--- src/rtl/datagram_frame_sync_pkg.sv ---
// Shared types, constants and helpers for the datagram frame synchroniser.
package datagram_frame_sync_pkg;

  // Default datagram width used by the game core.
  localparam int unsigned MESSAGE_SIZE         = 8;

  // Default number of commit-less frames before the display is flagged stale.
  localparam int unsigned STALE_FRAMES_DEFAULT = 8;

  // Width of the VGA timing counters.
  localparam int unsigned VGA_CNT_W            = 10;

  // Width of the saturating drop and frame counters.
  localparam int unsigned SAT_W                = 8;

  // Handoff state between the core-facing shadow and the display register.
  typedef enum logic [1:0] {
    SYNC_EMPTY,
    SYNC_PENDING,
    SYNC_COMMIT
  } sync_state_t;

  // Increment that sticks at the all-ones value instead of wrapping.
  function automatic logic [SAT_W-1:0] sat_inc(input logic [SAT_W-1:0] value);
    return (value == {SAT_W{1'b1}}) ? value : value + 1'b1;
  endfunction

endpackage

--- src/rtl/datagram_frame_sync_vblank_edge_detect.sv ---
// Produces a single-cycle vb_start at the first pixel of vertical blanking.
// The registered previous condition makes the pulse fire once per frame
// even if the timing controller parks on the blanking origin, and counter
// wrap-around needs no special handling.
module vblank_edge_detect
  import datagram_frame_sync_pkg::*;
#(
  parameter int unsigned VGA_YRES = 480
) (
  input  logic                 clk,
  input  logic                 rst,
  input  logic [VGA_CNT_W-1:0] h_cnt,
  input  logic [VGA_CNT_W-1:0] v_cnt,
  output logic                 vb_start
);

  localparam logic [VGA_CNT_W-1:0] VB_LINE = VGA_CNT_W'(VGA_YRES);

  logic vb_cond;
  logic prev_vb;

  assign vb_cond  = (v_cnt == VB_LINE) && (h_cnt == '0);
  assign vb_start = vb_cond && !prev_vb;

  // Remember last cycle's blanking condition; resets high so that a timing
  // controller sitting at the blanking origin during reset does not look
  // like a fresh frame boundary on release.
  always_ff @(posedge clk or negedge rst) begin
    if (!rst) begin
      prev_vb <= 1'b1;
    end else begin
      // NOTE: state registers use non-blocking assignments so every flop in
      // the design samples pre-edge values, independent of block ordering.
      prev_vb <= vb_cond;
    end
  end

endmodule

--- src/rtl/datagram_frame_sync.sv ---
// Tear-free handoff of game-state datagrams to a VGA quadrant output.
// The newest datagram from the core is held in a shadow register and copied
// to the display-facing register only at vertical blanking start, so a
// frame is always drawn from a single game state. Also reports frame ticks,
// counts overwritten updates and flags a display that has stopped updating.
module datagram_frame_sync
  import datagram_frame_sync_pkg::*;
#(
  parameter int unsigned MSG_W        = MESSAGE_SIZE,
  parameter int unsigned VGA_XRES     = 640,
  parameter int unsigned VGA_YRES     = 480,
  parameter int unsigned STALE_FRAMES = STALE_FRAMES_DEFAULT
) (
  input  logic                 clk,
  input  logic                 rst,
  input  logic                 in_valid,
  output logic                 in_ready,
  input  logic [MSG_W-1:0]     in_datagram,
  input  logic [VGA_CNT_W-1:0] h_cnt,
  input  logic [VGA_CNT_W-1:0] v_cnt,
  output logic [MSG_W-1:0]     out_datagram,
  output logic                 out_valid,
  output logic                 commit_pulse,
  output logic                 frame_tick,
  output logic [SAT_W-1:0]     drop_cnt,
  output logic                 stale
);

  // Reject parameter sets the counters and timing inputs cannot represent.
  localparam bit PARAMS_OK = (MSG_W > 0)
                          && (VGA_XRES > 0) && (VGA_XRES < (1 << VGA_CNT_W))
                          && (VGA_YRES > 0) && (VGA_YRES < (1 << VGA_CNT_W))
                          && (STALE_FRAMES >= 1) && (STALE_FRAMES <= 255);

  if (!PARAMS_OK) begin : g_param_check
    $error("datagram_frame_sync: parameter out of supported range");
  end

  localparam logic [SAT_W-1:0] STALE_LIMIT = SAT_W'(STALE_FRAMES);

  sync_state_t      state;
  logic [MSG_W-1:0] shadow;
  logic [SAT_W-1:0] frame_cnt;
  logic [SAT_W-1:0] frame_cnt_inc;
  logic             vb_start;
  logic             accept;

  vblank_edge_detect #(
    .VGA_YRES (VGA_YRES)
  ) u_vblank_edge_detect (
    .clk      (clk),
    .rst      (rst),
    .h_cnt    (h_cnt),
    .v_cnt    (v_cnt),
    .vb_start (vb_start)
  );

  assign accept        = in_valid && in_ready;
  assign frame_cnt_inc = sat_inc(frame_cnt);

  // Handoff FSM with all outputs registered: shadow capture, drop
  // accounting, commit into the display register and stale tracking.
  always_ff @(posedge clk or negedge rst) begin
    if (!rst) begin
      state        <= SYNC_EMPTY;
      // NOTE: the shadow is cleared on reset on purpose: a reset must
      // discard pending game state rather than let it reach the display.
      shadow       <= '0;
      out_datagram <= '0;
      out_valid    <= 1'b0;
      commit_pulse <= 1'b0;
      frame_tick   <= 1'b0;
      drop_cnt     <= '0;
      stale        <= 1'b0;
      frame_cnt    <= '0;
      in_ready     <= 1'b0;
    end else begin
      commit_pulse <= 1'b0;
      frame_tick   <= vb_start;

      unique case (state)
        SYNC_EMPTY: begin
          in_ready <= 1'b1;
          if (accept) begin
            shadow <= in_datagram;
            state  <= SYNC_PENDING;
          end
          // Nothing was pending when blanking began, so this frame shows
          // the previous state again; data accepted in this same cycle
          // waits for the next blanking interval.
          if (vb_start) begin
            frame_cnt <= frame_cnt_inc;
            stale     <= (frame_cnt_inc >= STALE_LIMIT) && out_valid;
          end
        end

        SYNC_PENDING: begin
          // A newer datagram replaces the pending one; the older one is
          // lost and counted, including when it arrives with vb_start.
          if (accept) begin
            shadow   <= in_datagram;
            drop_cnt <= sat_inc(drop_cnt);
          end
          if (vb_start) begin
            state    <= SYNC_COMMIT;
            in_ready <= 1'b0;
          end else begin
            in_ready <= 1'b1;
          end
        end

        SYNC_COMMIT: begin
          out_datagram <= shadow;
          out_valid    <= 1'b1;
          commit_pulse <= 1'b1;
          frame_cnt    <= '0;
          stale        <= 1'b0;
          in_ready     <= 1'b1;
          state        <= SYNC_EMPTY;
        end

        default: begin
          in_ready <= 1'b0;
          state    <= SYNC_EMPTY;
        end
      endcase
    end
  end

endmodule

--- config.mk ---
export PLATFORM = asap7
export DESIGN_NAME = datagram_frame_sync
export DESIGN_NICKNAME = d
export VERILOG_FILES = /design/src/rtl/datagram_frame_sync_pkg.sv /design/src/rtl/datagram_frame_sync_vblank_edge_detect.sv /design/src/rtl/datagram_frame_sync.sv
export SDC_FILE = /design/constraint.sdc
export NUM_CORES = 1
export LEC_CHECK = 0
export ABC_AREA = 1
export BUFFER_PORTS_ARGS = -buffer_cell BUFx2_ASAP7_75t_R
export CORE_ASPECT_RATIO = 1.5
export CORE_UTILIZATION = 45
export CORNER = TC
export DETAILED_ROUTE_END_ITERATION = 7
export PLACE_DENSITY = 0.68
export SYNTH_ARGS = -nofsm -noshare
export SYNTH_HDL_FRONTEND = slang
export SYNTH_SLANG_ARGS = --single-unit
export TNS_END_PERCENT = 30
--- constraint.sdc ---
# times in ps, capacitances in fF
create_clock -name clk -period 670 [get_ports clk]
set_input_delay 134 -clock clk [delete_from_list [all_inputs] [get_ports clk]]
set_output_delay 134 -clock clk [all_outputs]
set_load 2 [all_outputs]
-- Yosys cells after proc, flatten, opt, wreduce, memory -nomap -nowiden
Cells that the tools add are included.
- bits in registers: 40
- output and inout bits: 21
- logic and storage cells: 48
- add/subtract/negate cells: 2
- magnitude comparators: 1
- equal/unequal tests: 8
- muxes and demuxes: 11
- bitwise operators: 1
- reductions and logical operators: 14
- operator list (operator ; count):
    $add A8 B1 Y8 const B ; 2
    $eq A8 B8 Y1 const B ; 2
    $mux W8 ; 2
    $pmux W8 S2 ; 1
    $eq A10 B9 Y1 const B ; 1
    $logic_not A10 Y1 ; 1
    $ge A8 B4 Y1 const B ; 1
    $ne A2 B2 Y1 const B ; 3
    $reduce_and A2 Y1 ; 3
    $logic_and A1 B1 Y1 ; 4
    $mux W2 ; 2
    $pmux W1 S2 ; 2
    $pmux W2 S2 ; 1
    $reduce_or A2 Y1 ; 2
    $mux W1 ; 3
    $reduce_and A3 Y1 ; 1
    $eq A2 B1 Y1 const B ; 1
    $eq A2 B2 Y1 const B ; 1
    $logic_not A2 Y1 ; 1
    $reduce_bool A2 Y1 ; 1
    $logic_not A1 Y1 ; 1
    $not A1 Y1 ; 1

-- Longest topological paths before layout
Gate-level depths: netlist (run 1).
- word-level depth: 6
- depth in mapped cells: 8
- gate-level depth less buffers: 8

-- Hierarchy
Synthesis (run 1) repeated with hierarchy kept, for this count alone.
- cells, all modules: 211
- area, all modules: 31.172 µm²
- by module, submodules not included (module ; times used ; cells an instance ; area each (µm²) ; seq. area each (µm²)):
    datagram_frame_sync ; 1 ; 189 ; 28.227 ; 14.784
    vblank_edge_detect ; 1 ; 22 ; 2.945 ; 0.379

-- Worst setup path after synthesis (run 1)
Ideal clock, no wire load.
- kind: in2reg
- start point: in in_valid
- end point: reg drop_cnt[0]
- arrival: 268.6 ps
- data required time: 641.6 ps
- path slack: 373.0 ps
- stages: 5
- buffers on the path: 1
- path through: AND3x1 BUFx6f NAND2x2 AOI21x1 XOR2x1
- word-level cells in the longest chain between the ends: 2
- RTL lines (item ; line ; source):
    start, declared ; datagram_frame_sync.sv:16 ; input logic in_valid,
    $logic_and A1 B1 Y1 ; datagram_frame_sync.sv:58 ; assign accept = in_valid && in_ready;
    $reduce_and A3 Y1 (no line) ; n/a ;
    end signal, assigned ; datagram_frame_sync.sv:102 ; drop_cnt <= sat_inc(drop_cnt);
    end, declared ; datagram_frame_sync.sv:25 ; output logic [SAT_W-1:0] drop_cnt,
No other way between the ends.
A chain may end at the register's enable or synchronous reset.

-- Final worst setup path (run 1)
- start point: reg state[1]
- end point: reg drop_cnt[2]
- word-level cells in the longest chain between the ends: 2
- RTL lines (item ; line ; source):
    start, declared ; datagram_frame_sync.sv:41 ; sync_state_t state;
    start signal, assigned ; datagram_frame_sync.sv:65 ; state <= SYNC_EMPTY;
    start signal, assigned ; datagram_frame_sync.sv:86 ; state <= SYNC_PENDING;
    start signal, assigned ; datagram_frame_sync.sv:105 ; state <= SYNC_COMMIT;
    $eq A2 B1 Y1 ; datagram_frame_sync.sv:81 ; unique case (state)
    $reduce_and A3 Y1 (no line) ; n/a ;
No other way between the ends.

==> flow_summary.yaml, run 1 <==
sta:
  finalMaxSlewViolations: 0
  period_minus_slack_ps: 329
  finClkSkew_ps: 5.01
  hold_viol_final: 0
  finalSetupTns_ps: 0
  hold_ws_ps: 60.8
  slew_headroom_pct: 44.5
  rsz0062_at_grt: "no"
  fmax_mhz: 3040
  fin_ws_ps: 341
  finalCritPeriodShare_pct: 49.1
  worst_pin_slew_ps: 178
  setup_violations: 0
placement:
  io_buffers: 51
  dp_hpwl_um: 393
  pre_cts_ws_ps: 292
  dpl.cell_count: 382
  gp_congestion: 0.532
final_layout:
  drive_gt1_share_pct: 27.5
  multi_input_area_um2: 14.4
  layout_common_cells: "BUFx2 (58), DFFASRHQNx1 (40), TIEHIx1 (40)"
  n_fill_cell: 382
  sequential_cell_area_um2: 15.2
  finalNetCount: 346
  fin_cells: 390
  final_common_cell: "BUFx2"
  antenna-diode-count: 0
  areaGrowthSynthToFinish_pct: 24.6
floorplan:
  die_w_um: 8.86
  dieArea_um2: 109
  fp.dieH_um: 12.3
  rows: 37
  core_um2: 68.0
  start_util_pct: 46.7
  io_pins: 52
setup_path:
  rr_worst_depth: 5
  setup.worst_path.start_class: "register"
  rrSetupSlack_ps: 341
  worstPathRequired_ps: 707
  crit_fanout: 18
  reg2reg_to: "drop_cnt[2]$_DFFE_PN0P_"
  cp-end-kind: "register"
  r2r_start: "state[1]$_DFFE_PN0P_"
  worstPathArrival_ps: 366
  crit_start: "state[1]$_DFFE_PN0P_"
  crit_type: "register to register"
  crit_end: "drop_cnt[2]$_DFFE_PN0P_"
global_route:
  globalRoute.totalOverflow: 0
  grt_pass1_vias: 2073
  track_usage_pct: 6.25
  grt_max_degree: 41
  grt_pass1_wl_um: 877
cts:
  cts_buffers: 5
  path_clk_slew_ps: 35
  hold_buffers: 0
  htreeDepth: 2
  postCtsSetupBuffers: 0
  cts-root-buf: "BUFx2"
  clock-sinks: 40
  cts_tree: "built"
  clk-insertion-delay-late_ps: 54
  cts-resized-gates: 0
  clk_path_buf_depth: 2
detailed_routing:
  first_iter_violations: 3
  drc: 0
  drt_wl_total_um: 501
  vias: 2068
  ant_nets: 0
  firstDrtPassIters: 2
  wl_per_cell_um: 1.28
  viasPerCell: 5.30
synth:
  synthCells: 222
  ys_seq_area_share_pct: 47.8
  ys_ff_latch: 40
  avgSynthCellArea_um2: 0.143
  ys_async_sr_fraction_pct: 100
  netlist_area_um2: 31.8
  synthDistinctLibCells: 28
  ys.warnings.count: 1
  ys.flop_type: "DFFASRHQNx1"
power_and_ir_drop:
  switching_share_pct: 37.6
  p_leak_uw: 0.0264
  power.density_mw_per_mm2: 3830
  p_sw_uw: 57.1
  p_seq_share_pct: 42.1
  vdd_drop_max_uv: 1090
  p_int_uw: 94.6
  combPwrFrac_pct: 33.4
  pwr-share-clk_pct: 24.5
flow_run:
  cap_violations: 0
worst_hold_path:
  hold_class: "register to register"
run_status:
  outcome: "completed"
==> critical path: stages (launching register included) <==
cell	delay, ps
DFFASRHQNx1	92
AND3x1	100
NAND2x2	22
AOI21x1	53
AOI21x1	26
NOR2x2	12
==> area by class of cell <==
class / count / share of cell area [%]
Sequential cell: 40 / 38.3
Multi-Input combinational cell: 141 / 36.5
Tie cell: 40 / 4.42
Clock buffer: 8 / 1.73
Timing Repair Buffer: 51 / 9.40
Inverter: 36 / 4.20
Tap cell: 74 / 5.45
==> Yosys cell counts (2+ instances only) <==
library cell  number  area (µm²)
AND2x2            12        1.05
AND3x1             5       0.437
AO21x1            22        1.92
AOI21x1           14        1.63
BUFx6f             2       0.292
DFFASRHQNx1       40        15.2
INVx1             31        1.36
INVx2              4       0.233
NAND2x1           20        1.75
NAND3x1            3       0.481
NOR2x1            39        3.41
NOR2x2             5       0.729
NOR3x1             2       0.321
OA21x2             2       0.204
OAI21x1            4       0.467
OAI22x1            5       0.729
==> power groups by stage <==
stage / Clock [µW] / Combinational (µW) / Sequential [µW]
2_1_floorplan: 0 / 37.5 / 65.3
3_5_place_dp: 0 / 51.2 / 65.8
3_3_place_gp: 0 / 50.7 / 65.7
6_report: 37.2 / 50.6 / 63.9
5_1_grt: 40.4 / 54.1 / 64.4
4_1_cts: 38.3 / 51.3 / 63.9
==> how the worst min path moves through the flow <==
| stage | startpoint | endpoint | slack (ps) | cells after the start |
|---|---|---|---|---|
| final | frame_cnt[3]$_DFFE_PN0P_ | frame_cnt[3]$_DFFE_PN0P_ | 61 | 1 |
| after detailed placement | frame_cnt[3]$_DFFE_PN0P_ | frame_cnt[3]$_DFFE_PN0P_ | 62 | 1 |
| after CTS | frame_cnt[3]$_DFFE_PN0P_ | frame_cnt[3]$_DFFE_PN0P_ | 61 | 1 |
| after global placement | frame_cnt[3]$_DFFE_PN0P_ | frame_cnt[3]$_DFFE_PN0P_ | 62 | 1 |
| after global routing | frame_cnt[3]$_DFFE_PN0P_ | frame_cnt[3]$_DFFE_PN0P_ | 64 | 1 |
| after floorplan | frame_cnt[3]$_DFFE_PN0P_ | frame_cnt[3]$_DFFE_PN0P_ | 60 | 1 |
==> registers in the layout, summed over array words and instances (netlist names) <==
name and count:
out_datagram 8, frame_tick 1, u_vblank_edge_detect.prev_vb 1, commit_pulse 1, frame_cnt 8, drop_cnt 8, out_valid 1, in_ready 1
stale 1, shadow 8, state 2
==> metrics by stage <==
step           total power, µW  util, %  area (µm²)
2_1_floorplan              103        -        33.5
3_3_place_gp               116     57.2        38.9
3_5_place_dp               117     57.2        38.9
4_1_cts                    154     58.2        39.6
5_1_grt                    159     58.2        39.6
6_report                   152     58.2        39.6
==> kinds of logic after synthesis <==
logic type / Yosys count / synth area share, %
AO/OA/AOI/OAI: 49 / 16.9
buffers and inverters: 40 / 6.66
flip-flops: 40 / 47.8
other: 1 / 0.138
AND/OR/NAND/NOR: 90 / 27.5
XOR/XNOR: 2 / 1.06
==> routing by layer <==
| layer | global-route usage, % | share of wire, % | vias up | routed length [µm] |
|---|---|---|---|---|
| M5 | 3.22 | 6.4 | 0 | 32 |
| M4 | 2.49 | 8.6 | 33 | 43 |
| M6 | 0 | 0 | 0 | 0 |
| M3 | 13.3 | 50 | 87 | 249 |
| M1 | - | - | 840 | - |
| M2 | 11.6 | 35 | 1108 | 174 |
| M7 | 0 | 0 | - | 0 |
Power figures use the tool's default switching activity.
==> inputs of run 2 (changes only) <==
- ABC_AREA: 1 -> 0
- PLACE_DENSITY: 0.68 -> 0.69
- clock period: 670 -> 340 ps (I/O delays scaled with it)
==> run 2 against run 1 <==
Compared with the run above: design area down 7.8%; largest cell class unchanged; utilization rose by 1.8 points; clock power rose by 100%; wire length shrank 1.2%; via count is 4.0% lower; critical path depth is the same; worst setup slack worse by 300 ps; final cell count fell by 8.7%.
==> flow_summary.yaml, run 2 <==
synth:
  synth_area_leader_cell: "DFFASRHQNx1"
  synth_compound_area_share_pct: 15.8
  ys.flop_type: "DFFASRHQNx1"
  synth.top_cell.area_share_pct: 53.5
  synth_comb_area_leader: "simple AND/OR/NAND/NOR gates"
  ys_ff_latch: 40
  synthAdderAreaFrac_pct: 0
  synthCells: 188
  synth-xor-area-share_pct: 2.31
  synthDistinctLibCells: 29
  ys.warnings.count: 1
  yosys.area_share.simple_pct: 21.2
  synth_most_common_cell: "DFFASRHQNx1"
  synthTopCellsByArea: "DFFASRHQNx1 (53%), INVx1 (4.8%), OA21x2 (4.7%)"
  avgSynthCellArea_um2: 0.151
  netlist_area_um2: 28.4
  ys_seq_area_share_pct: 53.5
  ys_async_sr_fraction_pct: 100
  ys_top_cells_by_count: "DFFASRHQNx1 (40), INVx1 (31), AO21x1 (13), NAND2x1 (13), OA21x2 (13)"
sta:
  hold_viol_final: 0
  finalSetupTns_ps: 0
  period_minus_slack_ps: 297
  rsz0062_at_grt: "no"
  finClkSkew_ps: 5.87
  setup_violations: 0
  finalMaxSlewViolations: 0
  fmax_mhz: 3370
  slew_headroom_pct: 50.8
  finalCritPeriodShare_pct: 87.4
  worst_pin_slew_ps: 158
final_layout:
  finalNetCount: 316
  n_fill_cell: 376
  drive_gt1_share_pct: 33.6
  layout_common_cells: "BUFx2 (56), DFFASRHQNx1 (40), TIEHIx1 (40)"
  antenna-diode-count: 0
  sequential_cell_area_um2: 15.2
  areaGrowthSynthToFinish_pct: 28.6
  multi_input_area_um2: 11.1
  final_common_cell: "BUFx2"
detailed_routing:
  wl_m4_um: 44
  wl_per_cell_um: 1.39
  viasPerCell: 5.58
  firstDrtPassIters: 2
  drt_wl_total_um: 495
  vias: 1986
  first_iter_violations: 56
  drc: 0
  ant_nets: 0
  m2_length_um: 166
  route.m3.wl_um: 247
cts:
  path_clk_slew_ps: 39
  postCtsSetupBuffers: 0
  cts-resized-gates: 0
  clk-insertion-delay-late_ps: 55
  cts-root-buf: "BUFx2"
  cts_tree: "built"
  cts_buffers: 5
  clk_path_buf_depth: 2
  hold_buffers: 0
  clock-sinks: 40
  htreeDepth: 2
floorplan:
  dieArea_um2: 99.4
  fp.dieH_um: 11.7
  start_util_pct: 46.7
  die_w_um: 8.48
  core_um2: 60.7
  rows: 35
  io_pins: 52
power_and_ir_drop:
  p_total_uw: 304
  power.density_mw_per_mm2: 8340
  p_leak_uw: 0.0258
  vdd_drop_max_uv: 1800
worst_hold_path:
  hold_class: "input port to async pin"
run_status:
  outcome: "completed"
global_route:
  grt_max_degree: 29
  track_usage_pct: 6.74
  grt_pass1_wl_um: 844
  globalRoute.totalOverflow: 0
  grt_pass1_vias: 1984
setup_path:
  crit_type: "register to register"
  cp-end-kind: "register"
  worstPathArrival_ps: 337
  worstPathRequired_ps: 380
  setup.worst_path.start_class: "register"
  crit_fanout: 7
placement:
  gp_congestion: 0.497
  io_buffers: 51
  dp_hpwl_um: 392
flow_run:
  cap_violations: 0
## run 2: cell count changes in the layout (fill, tap and decap cells not counted), sizes merged, moves of 3 or more
| cell | before | now |
|---|---|---|
| AND2 | 12 | 3 |
| AO21 | 22 | 13 |
| AOI21 | 14 | 4 |
| BUF | 59 | 62 |
| NAND2 | 21 | 13 |
| NAND3 | 3 | 0 |
| NOR2 | 44 | 11 |
| OA21 | 2 | 13 |
| OAI22 | 5 | 2 |
| OR2 | 0 | 3 |
| OR3 | 0 | 12 |
| OR4 | 1 | 9 |
| OR5 | 0 | 5 |
| XNOR2 | 1 | 4 |
## run 2: final timing paths
path,startpoint,end,slack (ps),cells after the start
hold / removal,rst,drop_cnt[4]$_DFFE_PN0P_,24,1
min in group clk,in_datagram[1],shadow[1]$_DFFE_PN0P_,26,2
setup / recovery,state[1]$_DFFE_PN0P_,drop_cnt[4]$_DFFE_PN0P_,43,5
setup reg to reg,state[1]$_DFFE_PN0P_,drop_cnt[4]$_DFFE_PN0P_,43,5
hold reg to reg,stale$_DFFE_PN0P_,stale$_DFFE_PN0P_,55,1
max in group asynchronous,rst,frame_cnt[1]$_DFFE_PN0P_,225,2
## run 2: critical path, cell delays in order (launching register included)
cell and delay, ps:
DFFASRHQNx1 88, INVx3 23, OR3x1 36, OR5x1 64, OR3x1 40, XNOR2x2 31
## run 2: area by class of cell
cell class | count | share of cell area (%)
Inverter | 33 | 4.12
Timing Repair Buffer | 56 | 11.4
Clock inverter | 2 | 0.480
Clock buffer | 6 | 1.48
Tie cell | 40 | 4.80
Multi-Input combinational cell | 109 | 30.5
Tap cell | 70 | 5.60
Sequential cell | 40 | 41.6
## run 2: metrics by stage
stage          hold WS [ps]  cells  util, %  area, µm²  setup WS, ps
2_1_floorplan          41.3    227        -       30.1          36.6
3_3_place_gp           57.7    348     58.9       35.8          10.8
3_5_place_dp           58.6    348     58.9       35.8          9.97
4_1_cts                24.5    356     60.0       36.5          44.9
5_1_grt                21.3    356     60.0       36.5          34.5
6_report               23.9    356     60.0       36.5          43.0
## run 2: power breakdown
group	internal (µW)	total, µW	switching [µW]
Combinational	43.6	84.4	40.7
Clock	28.0	75.5	47.6
Sequential	125	144	18.9
Total	197	304	107
## run 2: kinds of logic after synthesis
kind of cell | Yosys count
and+or+nand+nor | 63
AOI/OAI and AO/OA | 42
DFF | 40
buffers and inverters | 38
xor gates and xnor gates | 4
other | 1
## run 2: layer usage
metal / track usage, % / part of all wire [%] / vias up
M1: - / - / 781
M2: 12.8 / 34 / 1072
M3: 13.9 / 50 / 98
M4: 2.94 / 8.9 / 35
M5: 3.55 / 7.3 / 0
M6: 0 / 0 / 0
M7: 0 / 0 / -
==> inputs of run 3 (changes only) <==
- ABC_AREA: 0 -> 1
- PLACE_DENSITY: 0.69 -> 0.68
==> run 3 against run 2 <==
Compared with the run above: critical path depth rose by 1; critical path type unchanged; global-route usage decreased by 0.54 points; non-clock buffer count decreased by 3; clock power grew 0.9%.
==> flow_summary.yaml, run 3 (same netlist as run 1, synthesis figures left out) <==
detailed_routing:
  firstDrtPassIters: 4
  drc: 0
  wl_per_cell_um: 1.27
  m2_length_um: 161
  drt_wl_total_um: 498
  route.m3.wl_um: 253
  ant_nets: 0
  top_layer_used: "M5"
  first_iter_violations: 30
  vias: 2050
  wl_m4_um: 52
  viasPerCell: 5.23
floorplan:
  io_pins: 52
  start_util_pct: 46.7
  core_um2: 68.0
  fp.dieH_um: 12.3
  rows: 37
  die_w_um: 8.86
  dieArea_um2: 109
sta:
  rsz0062_at_grt: "no"
  worst_pin_slew_ps: 117
  setup_violations: 0
  slew_headroom_pct: 63.6
  period_minus_slack_ps: 267
  finalCritPeriodShare_pct: 78.4
  finalMaxSlewViolations: 0
  fmax_mhz: 3750
  hold_viol_final: 0
  finalSetupTns_ps: 0
  finClkSkew_ps: 5.22
  fin_ws_ps: 73.4
power_and_ir_drop:
  vdd_drop_max_uv: 2030
  p_leak_uw: 0.0266
  switching_share_pct: 37.8
  combPwrFrac_pct: 33.1
  p_total_uw: 302
  power.density_mw_per_mm2: 7590
  p_seq_share_pct: 41.6
  p_sw_uw: 114
  p_int_uw: 188
  pwr-share-clk_pct: 25.3
final_layout:
  antenna-diode-count: 0
  areaGrowthSynthToFinish_pct: 25.3
  n_fill_cell: 373
  finalNetCount: 348
  layout_common_cells: "BUFx2 (57), DFFASRHQNx1 (40), TIEHIx1 (40)"
  fin_area_um2: 39.8
  final_common_cell: "BUFx2"
  drive_gt1_share_pct: 28.0
worst_hold_path:
  hold_class: "input port to async pin"
cts:
  htreeDepth: 2
  cts-root-buf: "BUFx2"
  path_clk_slew_ps: 37
  cts-resized-gates: 0
  clk_path_buf_depth: 2
  cts_buffers: 5
  clk-insertion-delay-late_ps: 54
  cts_tree: "built"
  clock-sinks: 40
  hold_buffers: 0
  postCtsSetupBuffers: 0
setup_path:
  rrSetupSlack_ps: 73
  worstPathRequired_ps: 380
  cp-end-kind: "register"
  worstPathArrival_ps: 307
  setup.worst_path.start_class: "register"
  crit_fanout: 10
  crit_type: "register to register"
global_route:
  grt_pass1_vias: 2094
  grt_pass1_wl_um: 878
  globalRoute.totalOverflow: 0
  grt_max_degree: 28
  track_usage_pct: 6.20
placement:
  dp_hpwl_um: 408
  dpl_cell_area_um2: 39.1
  pre_cts_ws_ps: 73.7
  gp_congestion: 0.516
  io_buffers: 51
flow_run:
  cap_violations: 0
run_status:
  outcome: "completed"
[run 3: changes by cell type in the layout (fill, tap and decap cells not counted), sizes merged, moves of 5 or more]
cell   change
NAND2      +8
OR5        -5
AOI21     +10
NOR2      +33
OA21      -11
OR3       -12
OR4        -8
AND2       +9
AO21       +9
[run 3: power by group through the flow]
stage          Clock (µW)  Sequential [µW]  Combinational (µW)
5_1_grt              81.6              126                 107
2_1_floorplan           0              129                73.8
4_1_cts              78.2              126                 102
3_3_place_gp            0              129                 101
6_report             76.2              126                99.9
3_5_place_dp            0              129                 102
[run 3: worst max-delay path, cell delays in order, from the launching register on]
cell and delay, ps:
DFFASRHQNx1 70, NOR2x1 25, AND3x1 42, AND3x4 34
AOI21x1 33, AND2x2 38, NOR2x2 10
[run 3: cell type report]
type                            instances  area [µm²]  area share (%)
Inverter                               36        1.66            4.18
Tap cell                               74        2.16            5.43
Sequential cell                        40        15.2            38.1
Clock inverter                          1      0.0729           0.183
Timing Repair Buffer                   53        3.89            9.79
Tie cell                               40        1.75            4.40
Multi-Input combinational cell        141        14.4            36.3
Clock buffer                            7       0.642            1.61
[run 3: stage by stage]
step,util (%),instances,hold slack (ps)
after floorplan,-,261,41.3
after global placement,57.5,384,62.9
after detailed placement,57.5,384,62.8
after CTS,58.5,392,24.5
after global routing,58.5,392,22.7
final,58.5,392,25.9
[run 3: layer usage]
layer | GRT usage [%] | vias up
M5 | 3.03 | 0
M1 | - | 843
M7 | 0 | -
M4 | 2.18 | 33
M6 | 0 | 0
M2 | 12.4 | 1067
M3 | 12.8 | 107
[run 3: worst paths after layout]
kind | from | cells past startpoint | end
hold reg to reg | frame_cnt[3]$_DFFE_PN0P_ | 1 | frame_cnt[3]$_DFFE_PN0P_
max in group asynchronous | rst | 2 | drop_cnt[5]$_DFFE_PN0P_
hold / removal | rst | 1 | out_datagram[7]$_DFFE_PN0P_
setup / recovery | drop_cnt[1]$_DFFE_PN0P_ | 6 | drop_cnt[1]$_DFFE_PN0P_
setup reg to reg | drop_cnt[1]$_DFFE_PN0P_ | 6 | drop_cnt[1]$_DFFE_PN0P_
min in group clk | in_datagram[7] | 2 | shadow[7]$_DFFE_PN0P_
